**src/rtl/sprite_rom_arbiter.sv**
```systemverilog
// Round-robin arbiter sharing one synchronous image ROM among NREQ sprite requesters,
// fixed 3-cycle read latency. Define SPRITE_ARB_RANGE_CHECK_EN to add an address range check.
module sprite_rom_arbiter #(
  parameter int NREQ     = 4,
  parameter int AW       = 15,
  parameter int DW       = 9,
  parameter int IMG_SIZE = 19200
) (
  input  logic                 pixel_clk,
  input  logic                 reset,
  input  logic [NREQ-1:0]      req,
  input  logic [NREQ*AW-1:0]   addr,
  output logic [NREQ-1:0]      gnt,
  output logic [AW-1:0]        rom_addr,
  input  logic [DW-1:0]        rom_data,
  output logic [NREQ-1:0]      rd_valid,
  output logic [DW-1:0]        rd_data,
  output logic                 rd_oor
);

  localparam int IW = (NREQ > 1) ? $clog2(NREQ) : 1;

  if (IMG_SIZE < 1 || IMG_SIZE > (1 << AW)) begin : g_bad_img_size
    $error("IMG_SIZE does not fit the ROM address width");
  end

  logic [IW-1:0]   last_gnt_reg;
  logic [IW-1:0]   cand;
  logic [IW-1:0]   win_idx;
  logic            win_found;
  logic [AW-1:0]   win_addr;
  logic [AW-1:0]   win_rom_addr;
  logic            win_oor;

  logic [NREQ-1:0] gnt_reg;
  logic [NREQ-1:0] tag_reg;
  logic [NREQ-1:0] rd_valid_reg;
  logic            oor1_reg;
  logic            oor2_reg;
  logic            rd_oor_reg;
  logic [AW-1:0]   rom_addr_reg;
  logic [DW-1:0]   rd_data_reg;

  // Search starts one past the last winner, so a held request falls to the back of the line.
  always_comb begin
    win_found = 1'b0;
    win_idx   = '0;
    cand      = '0;
    for (int k = 1; k <= NREQ; k++) begin
      cand = IW'((int'(last_gnt_reg) + k) % NREQ);
      if (!win_found && req[cand]) begin
        win_found = 1'b1;
        win_idx   = cand;
      end
    end
  end

  assign win_addr = addr[int'(win_idx)*AW +: AW];

`ifdef SPRITE_ARB_RANGE_CHECK_EN
  assign win_oor      = (int'(win_addr) >= IMG_SIZE);
  assign win_rom_addr = win_oor ? '0 : win_addr;
`else
  assign win_oor      = 1'b0;
  assign win_rom_addr = win_addr;
`endif

  always_ff @(posedge pixel_clk) begin
    if (reset) begin
      gnt_reg      <= '0;
      tag_reg      <= '0;
      rd_valid_reg <= '0;
      oor1_reg     <= 1'b0;
      oor2_reg     <= 1'b0;
      rd_oor_reg   <= 1'b0;
      rom_addr_reg <= '0;
      rd_data_reg  <= '0;
      last_gnt_reg <= IW'(NREQ - 1);
    end else begin
      gnt_reg  <= '0;
      oor1_reg <= 1'b0;
      if (win_found) begin
        gnt_reg      <= NREQ'(1) << win_idx;
        rom_addr_reg <= win_rom_addr;
        last_gnt_reg <= win_idx;
        oor1_reg     <= win_oor;
      end
      // Grantee tag follows the ROM access: stage 1 while the ROM reads, stage 2 as return strobe.
      tag_reg      <= gnt_reg;
      oor2_reg     <= oor1_reg;
      rd_valid_reg <= tag_reg;
      rd_oor_reg   <= oor2_reg & (|tag_reg);
      if (|tag_reg) begin
        rd_data_reg <= oor2_reg ? '0 : rom_data;
      end
    end
  end

  assign gnt      = gnt_reg;
  assign rom_addr = rom_addr_reg;
  assign rd_valid = rd_valid_reg;
  assign rd_data  = rd_data_reg;
  assign rd_oor   = rd_oor_reg;

endmodule
```
**config.mk**
```make
export PLATFORM = asap7
export DESIGN_NAME = sprite_rom_arbiter
export DESIGN_NICKNAME = d
export VERILOG_FILES = /design/src/rtl/sprite_rom_arbiter.sv
export SDC_FILE = /design/constraint.sdc
export NUM_CORES = 1
export LEC_CHECK = 0
export BUFFER_PORTS_ARGS = -buffer_cell BUFx4_ASAP7_75t_R
export CORE_ASPECT_RATIO = 0.7
export CORE_MARGIN = 2.5
export CORE_UTILIZATION = 45
export CORNER = BC
export CTS_BUF_LIST = BUFx4_ASAP7_75t_R
export DETAILED_ROUTE_END_ITERATION = 12
export PLACE_DENSITY = 0.88
export SYNTH_ARGS = -nofsm -noshare
export SYNTH_HDL_FRONTEND = slang
export SYNTH_SLANG_ARGS = --single-unit
export TNS_END_PERCENT = 5
```
**constraint.sdc**
```tcl
# times in ps, capacitances in fF
create_clock -name pixel_clk -period 210 [get_ports pixel_clk]
set_input_delay 52.5 -clock pixel_clk [delete_from_list [all_inputs] [get_ports pixel_clk]]
set_output_delay 52.5 -clock pixel_clk [all_outputs]
set_load 1 [all_outputs]
```
Word level (Yosys, flattened, before mapping) --
Cells that the tools add are included.
Operators by class: $add $sub $neg 4, multipliers 1, magnitude comparators 4, shift-type cells 2, mux-type cells 16, bitwise operators 1, reduce and logical (&&, ||, !) cells 8
Operators with widths (number):
- 60-bit by 7-bit indexed part select with 15-bit output | 1
- 2-bit by 3-bit less-than comparator with 1-bit output, second input constant | 4
- 1-bit binary-select mux with 2-bit select | 4
- 1-bit two-way mux | 8
- 2-bit two-way mux | 4
- 2-bit by 4-bit multiplier with 6-bit output, second input constant | 1
- 2-bit by 1-bit adder with 2-bit output, second input constant | 2
- 2-bit adder, second input constant | 2
- 4-bit OR reduction | 1
- 1-bit by 2-bit left shift with 4-bit output, first input constant | 1
- 1-bit logical AND | 3
- 1-bit logical NOT | 3
- 2-bit OR reduction | 1
- 1-bit inverter | 1
Storage, ports and cells: register bits after elaboration 38, bits of input ports 75, word-level logic and storage cells 42

Logic depth before layout (Yosys ltp) --
Gate-level depths: netlist of the first run.
depth in word-level cells 15, depth in mapped cells 8, mapped depth without buffers 5

Worst setup path before layout of the first run --
OpenSTA, ideal clock, no wires.
kind input to register, from input port req[1], to register rom_addr_reg[12], in the netlist rom_addr[12], library setup time 15.4 ps, arrival time 190.5 ps, required time 194.6 ps, path slack 4.1 ps, stages on the path 8, buffers on the path 3, cells stage by stage BUFx6f > NAND2x2 > OA211x2 > BUFx6f > OAI21x1 > BUFx3 > AO221x1 > AO32x1
Between the ends: cells in the longest elaborated chain, start to end 14, elaborated cells between the ends (all ways) 24, those cells by class mul: 1; shift: 1; mux: 16; reduce/logical: 6
Ends and longest elaborated chain:
- from (decl) | line 11 | input logic [NREQ-1:0] req,
- 1-bit binary-select mux with 2-bit select | line 51 | if (!win_found && req[cand]) begin
- 1-bit two-way mux (not written as such) | line 51
- 1-bit two-way mux | line 51
- 1-bit logical NOT | line 51
- 1-bit logical AND | line 51
- 1-bit two-way mux | line 51
- 1-bit logical NOT | line 51
- 1-bit logical AND | line 51
- 1-bit two-way mux | line 51
- 1-bit logical NOT | line 51
- 1-bit logical AND | line 51
- 2-bit two-way mux | line 51
- 2-bit by 4-bit multiplier with 6-bit output | line 58 | assign win_addr = addr[int'(win_idx)*AW +: AW];
- 60-bit by 7-bit indexed part select with 15-bit output | line 58
- to (signal assigned) | line 84 | rom_addr_reg <= win_rom_addr;
- to (decl) | line 41 | logic [AW-1:0] rom_addr_reg;
Several ways; a longest one is shown, not always the timed one. The select of a mux whose other input is x is not followed. A chain may end at the register's enable or synchronous reset.

Worst setup path in the final report of the first run --
from register last_gnt_reg[1], to register rom_addr_reg[9], in the netlist rom_addr[9]
Between the ends: cells in the longest elaborated chain, start to end 15, elaborated cells between the ends (all ways) 28, those cells by class add/sub: 4; mul: 1; shift: 1; mux: 16; reduce/logical: 6
Ends and longest elaborated chain:
- from (decl) | line 27 | logic [IW-1:0] last_gnt_reg;
- from (signal assigned) | line 78 | last_gnt_reg <= IW'(NREQ - 1);
- from (signal assigned) | line 85 | last_gnt_reg <= win_idx;
- 2-bit by 1-bit adder with 2-bit output | line 50 | cand = IW'((int'(last_gnt_reg) + k) % NREQ);
- 1-bit binary-select mux with 2-bit select | line 51
- 1-bit two-way mux (not written as such) | line 51
- 1-bit two-way mux | line 51
- 1-bit logical NOT | line 51
- 1-bit logical AND | line 51
- 1-bit two-way mux | line 51
- 1-bit logical NOT | line 51
- 1-bit logical AND | line 51
- 1-bit two-way mux | line 51
- 1-bit logical NOT | line 51
- 1-bit logical AND | line 51
- 2-bit two-way mux | line 51
- 2-bit by 4-bit multiplier with 6-bit output | line 58
- 60-bit by 7-bit indexed part select with 15-bit output | line 58
Several ways; a longest one is shown, not always the timed one. The select of a mux whose other input is x is not followed.

==> summary.md, run 1 <==
| Metric | Value |
|---|---|
| DP Area | 44.3 um2 |
| Ys Warns | 1 |
| Max cap viols | 0 |
| Avg Vias per Cell | 6.78 |
| CP peak stage delay | 51 ps |
| XOR/XNOR share of the synthesized area | 0 |
| Avg Cell Area, Syn | 0.126 um2 |
| CP Class | reg -> reg |
| Critical path endpoint category | flip-flop |
| Post-synthesis compound-gate area fraction | 0.267 |
| Per-cell routed wire length | 2.24 um |
| Area share of the largest cell type after synthesis | 0.353 |
| Area grow syn2layout | 43.3% |
| N_diodes | 0 |
| Grt ovf | 0 |
| Row cnt | 25 |
| WP data required | about 240 ps |
| Crit path max-delay family | flip-flops |
| Max Used Layer | M5 |
| Syn Inst Count | 249 |
| Detailed Routing Iterations Pass 1 | 5 |
| Launch point of the worst path | last_gnt_reg[1] |
| Syn Nets | 324 |
| Global Route Usage Sum | 0.0605 |
| Clock slew at reported path FFs | 16 ps |
| # hold bufs at CTS | 0 |
| CTS buffer count | 5 |
| Worst Hold Path Cells | 2 |
| Critical path, cell by cell | INVx1, OR2x2, NAND3x1, BUFx6f, AO221x2, AO32x1 |
| Largest cells by area after synthesis | DFFHQNx1, AND3x1, AO221x1, OA211x2, INVx1 |
| Synth cell types | 28 |
| Vias | 2819 |
| Cell leakage power | 29.0 nW |
| Clock sinks | 38 |
| Initial core utilization | 0.468 |
| Finished Cell Area | roughly 45 um2 |
| Fraction of layout cells with a size suffix above 1 | 0.522 |
| Main synth FF type | DFFHQNx1 |
| Wire length on M3 | approximately 380 um |
| I/O Pins | 108 |
| Die Wd | 15.0 um |
| Max-slew headroom | 0.866 |
| CP Launch Type | flip-flop |
| WP data arrival | 228 ps |
| Asr flop ratio synth | 0 |
| HPWL Detailed | 793 um |
| Die outline height | 12.0 um |
| RSZ-0062 raised after global routing | no |
| Final Hold Vio Count | 0 |
| Crit path depth | 6 |
| Yosys top cell by area | DFFHQNx1 |
| Power density over the cells | about 18000 nW/um2 |
| Setup TNS | 0 ps |
| Root Driver | BUFx4 |
| Later-pin clock latency in the skew report | 41 ps |
| Max IR drop VDD | 5.30 mV |
| Final GP Congestion | around 0.54 |
| WP buf/inv | 2 |
| # setup viols final | 0 |
| CTS tree | built |
| Outcome | complete, no violations |
| Yosys reg bits | 38 |
| Core Footprint | 67.1 um2 |
| First-pass GRT wire length | ~1400 um |
| Post-synthesis simple-gate area fraction | 0.265 |
| Die area | 180 um2 |
| Fill cell count | 366 |
| Fmax | 5.15 GHz |
| Setup bufs post-CTS | 0 |
| Launch point of the worst reg-to-reg path | last_gnt_reg[1] |
| Routed wire length | 930 um |
| Period utilization | 0.924 |
| Port Buf Inserts | between 100 and 150 |
| Drt first-iter violations | 75 |
| Worst-case clock buffer depth | 2 |
| Cell Area, Synth | between 30 and 40 um2 |
| Vias in the first global route | 2692 |
| Antenna viol nets, final | 0 |
| Max FFs per register | 15 |
| H-tree levels | 2 |
| FF-to-FF path depth | 6 |
| Max-slew violations | 0 |
| Max FO, Critical Path | 23 |
| Adder-cell area share of the yosys netlist | 0 |
| Drt drc | 0 |
| Critical hold path startpoint | reset |
| M2 wire length | around 320 um |
| M4 wire len | 124 um |
| Worst hold path class | in -> reg |
| Share of the yosys chip area belonging to registers | 0.353 |
| Slowest CP cell | DFFHQNx1 |
| Worst Tran Pin Value | 42.8 ps |
| Period minus WS final | about 190 ps |
| Layout Skew | 2.55 ps |
| Nets | 441 |
| Largest net degree at the start of global routing | 24 |
| Largest family of logic cells by synthesized area | compound AO/OA/AOI/OAI gates |
| Post_cts resized | 0 |
==> synth_stat cells (3+ instances only) <==
library cell  count
BUFx2            15
AND3x1           27
DFFHQNx1         38
BUFx6f            4
OR3x1             4
AND4x1            7
AO22x1            5
OR4x1             5
INVx1            38
NOR2x1           13
OA31x2            5
AND2x2           15
AO32x1           10
AO221x2           7
AND4x2            5
AO221x1          13
BUFx3             3
NAND2x1           8
OA211x2          15
==> power by group <==
group	internal, mW	switching (mW)	leakage [nW]	total [mW]
combinational	0.192	0.127	22.4	0.319
sequential	0.323	0.0159	6.10	0.338
clock	0.0795	0.0843	0.533	0.164
total	0.594	0.227	29.0	0.821
==> metal layers <==
metal,up-vias,global-route usage
M7,-,0
M6,0,0
M5,0,0.0409
M4,65,0.0406
M3,201,0.104
M2,1422,0.114
M1,1131,-
==> worst paths after layout <==
| kind | end | slack, ps |
|---|---|---|
| min | tag_reg[2] | 30 |
| min reg2reg | tag_reg[2] | 36 |
| max | rom_addr[9] | 16 |
| max reg2reg | rom_addr[9] | 16 |
==> cells in the final DEF, fill, tap and decap left out, types with 4 or more instances in the layout <==
| master | synthesis | routed |
|---|---|---|
| BUFx6f | 4 | 5 |
| INVx1 | 38 | 38 |
| NAND2x1 | 8 | 8 |
| OR3x1 | 4 | 4 |
| AO32x1 | 10 | 10 |
| AND4x1 | 7 | 7 |
| NOR2x1 | 13 | 13 |
| AND2x2 | 15 | 15 |
| BUFx3 | 3 | 21 |
| AO221x1 | 13 | 13 |
| AO22x1 | 5 | 5 |
| AO221x2 | 7 | 7 |
| AND3x1 | 27 | 27 |
| DFFHQNx1 | 38 | 38 |
| OA31x2 | 5 | 5 |
| OA211x2 | 15 | 15 |
| AND4x2 | 5 | 5 |
| BUFx4 | 0 | 113 |
| OR4x1 | 5 | 5 |
==> per-stage QoR <==
stage	power, mW	hold WS (ps)	util	cells	worst slack (ps)
final	0.821	29.9	0.672	416	15.9
after global routing	0.847	29.1	0.672	416	11.2
after CTS	0.824	28.7	0.672	416	19.9
after detailed placement	0.667	36.8	0.661	409	-8.35
after global placement	0.662	35.9	0.661	409	-6.86
after floorplan	0.534	35.2	-	249	4.11
==> kinds of logic (layout without fill, tap and decap cells) <==
| group | after synthesis | after routing |
|---|---|---|
| other | 1 | 1 |
| AND/OR/NAND/NOR | 89 | 89 |
| buffers and inverters | 60 | 177 |
| flip-flops | 38 | 38 |
| AO/OA/AOI/OAI | 61 | 61 |
==> area by class of cell <==
class | instances | area (um2) | area share
Tie cell | 1 | 0.0437 | 0.000971
Timing Repair Buffer | 132 | 13.4 | 0.297
Clock buffer | 7 | 0.714 | 0.0159
Inverter | 38 | 1.66 | 0.0369
Tap cell | 50 | 1.46 | 0.0324
Multi-Input combinational cell | 150 | 16.7 | 0.371
Sequential cell | 38 | 11.1 | 0.246
==> worst register-to-register path, stage by stage (launching register included) <==
cell	delay (ps)
DFFHQNx1	51
INVx1	22
OR2x2	27
NAND3x1	18
BUFx6f	22
AO221x2	29
AO32x1	18
No activity file was read; power rests on OpenSTA's default activity.
==> run 2, diff against run 1 <==
--- a/config.mk
+++ b/config.mk
@@ -6,7 +6,6 @@
 export NUM_CORES = 1
 export LEC_CHECK = 0
 export BUFFER_PORTS_ARGS = -buffer_cell BUFx4_ASAP7_75t_R
-export CORE_ASPECT_RATIO = 0.7
 export CORE_MARGIN = 2.5
 export CORE_UTILIZATION = 45
 export CORNER = BC
==> summary.md, run 2 (synthesized netlist as in run 1, its figures left out) <==
| Metric | Value |
|---|---|
| Worst hold path class | in -> reg |
| Drt first-iter violations | 129 |
| WP data arrival | around 230 ps |
| Drt drc | 0 |
| Max-slew headroom | 0.866 |
| Cell leakage power | about 29 nW |
| Routed wire length | slightly above 900 um |
| WP buf/inv | 2 |
| HPWL Detailed | just under 800 um |
| Detailed Routing Iterations Pass 1 | 4 |
| Max IR drop VDD | 4.16 mV |
| Die area | between 150 and 200 um2 |
| Hold Slack | 29.1 ps |
| CP Launch Type | flip-flop |
| Clock sinks | 38 |
| I/O Pins | 108 |
| Utilization after layout | 0.669 |
| Area grow syn2layout | 43.3% |
| Vias in the first global route | 2730 |
| Grt ovf | 0 |
| N_diodes | 0 |
| Max FO, Critical Path | 33 |
| WP data required | between 200 and 250 ps |
| CP peak stage delay | 51 ps |
| Port Buf Inserts | 106 |
| # setup viols final | 0 |
| Post_cts resized | 0 |
| Max FFs per register | 15 |
| Critical path endpoint category | flip-flop |
| Commonest non-fill, non-tap cell in the layout | BUFx4 |
| Root Driver | BUFx4 |
| Outcome | complete, no violations |
| Clock slew at reported path FFs | roughly 17 ps |
| Antenna viol nets, final | 0 |
| Initial core utilization | 0.466 |
| Final Hold Vio Count | 0 |
| CP Class | reg -> reg |
| Global Route Usage Sum | 0.0621 |
| Period utilization | 0.916 |
| Avg Vias per Cell | 6.67 |
| Final GP Congestion | just over 0.5 |
| Later-pin clock latency in the skew report | slightly above 40 ps |
| Die Wd | 13.4 um |
| Fraction of layout cells with a size suffix above 1 | 0.519 |
| First-pass GRT wire length | 1420 um |
| Worst-case clock buffer depth | 2 |
| Critical path, cell by cell | INVx1, OR2x2, NAND3x1, BUFx6f, AO221x2, AO32x1 |
| Die outline height | 13.4 um |
| Slowest CP cell | DFFHQNx1 |
| Worst Tran Pin Value | 43.0 ps |
| Max cap viols | 0 |
| Row cnt | 30 |
| Layout Skew | 2.12 ps |
| RSZ-0062 raised after global routing | no |
| Period minus WS final | between 150 and 200 ps |
| Largest net degree at the start of global routing | 34 |
| Per-cell routed wire length | 2.16 um |
| Fill cell count | about 360 |
| Crit path max-delay family | flip-flops |
| H-tree levels | 2 |
| CTS tree | built |
| Max-slew violations | 0 |
| Most frequent cells in the layout | BUFx4, INVx1, DFFHQNx1, AND3x1, BUFx3 |
| Fmax | 5.20 GHz |
| CTS buffer count | 5 |
| Vias | about 2800 |
| Nets | 440 |
| Core Footprint | 67.4 um2 |
| # hold bufs at CTS | 0 |
| Power density over the cells | 17700 nW/um2 |
| Setup bufs post-CTS | 0 |
==> run 2: changes by cell type in the layout (fill, tap and decap cells not counted), sizes merged <==
cell  delta
BUF      -3
INV      +1
==> run 2: metrics by stage <==
| step | worst slack (ps) | instance area, um2 | power (mW) | TNS (ps) | instances |
|---|---|---|---|---|---|
| finish | 17.6 | 45.0 | 0.799 | 0 | 424 |
| global route | 9.92 | 45.0 | 0.825 | 0 | 424 |
| CTS | 20.2 | 45.0 | 0.801 | 0 | 424 |
| detailed placement | -5.62 | 44.5 | 0.665 | -39.5 | 418 |
| global placement | -1.40 | 44.5 | 0.661 | -11.3 | 418 |
| floorplan | 4.11 | 31.4 | 0.534 | 0 | 249 |
==> run 2: worst register-to-register path: cells and delay by family, from the launching register on <==
family	cells	stage delay (ps)
and+or+nand+nor	2	41
buffers and inverters	2	44
AOI/OAI and AO/OA	2	49
DFF	1	51
==> run 2: final timing paths <==
path / startpoint / endpoint / slack, ps / cells after the start
worst max-delay path: last_gnt_reg[1] / rom_addr[9] / 18 / 6
worst min-delay path: reset / tag_reg[1] / 29 / 2
worst max register to register: last_gnt_reg[1] / rom_addr[9] / 18 / 6
worst min register to register: tag_reg[2] / rd_valid[2] / 36 / 1
==> run 2: report_power, final <==
part           switching (mW)  internal [mW]
sequential             0.0156          0.323
combinational           0.125          0.191
clock                  0.0855         0.0589
==> run 2: final cells by class <==
class                   instances  area, um2  share of cell area
multi-input cells             150       16.7               0.371
repair buffers                131       13.2               0.294
flip-flops and latches         38       11.1               0.246
well taps                      60       1.75              0.0388
inverters                      38       1.66              0.0369
clock buffers                   5      0.510              0.0113
clock inverters                 1     0.0583             0.00129
tie cells                       1     0.0437            0.000971
==> run 2: metal layers <==
metal | wire (um) | track usage | vias up
M1 | - | - | 1128
M2 | 283 | 0.115 | 1418
M3 | 380 | 0.109 | 205
M4 | 122 | 0.0340 | 79
M5 | 129 | 0.0509 | 0
M6 | 0 | 0 | 0
M7 | 0 | 0 | -
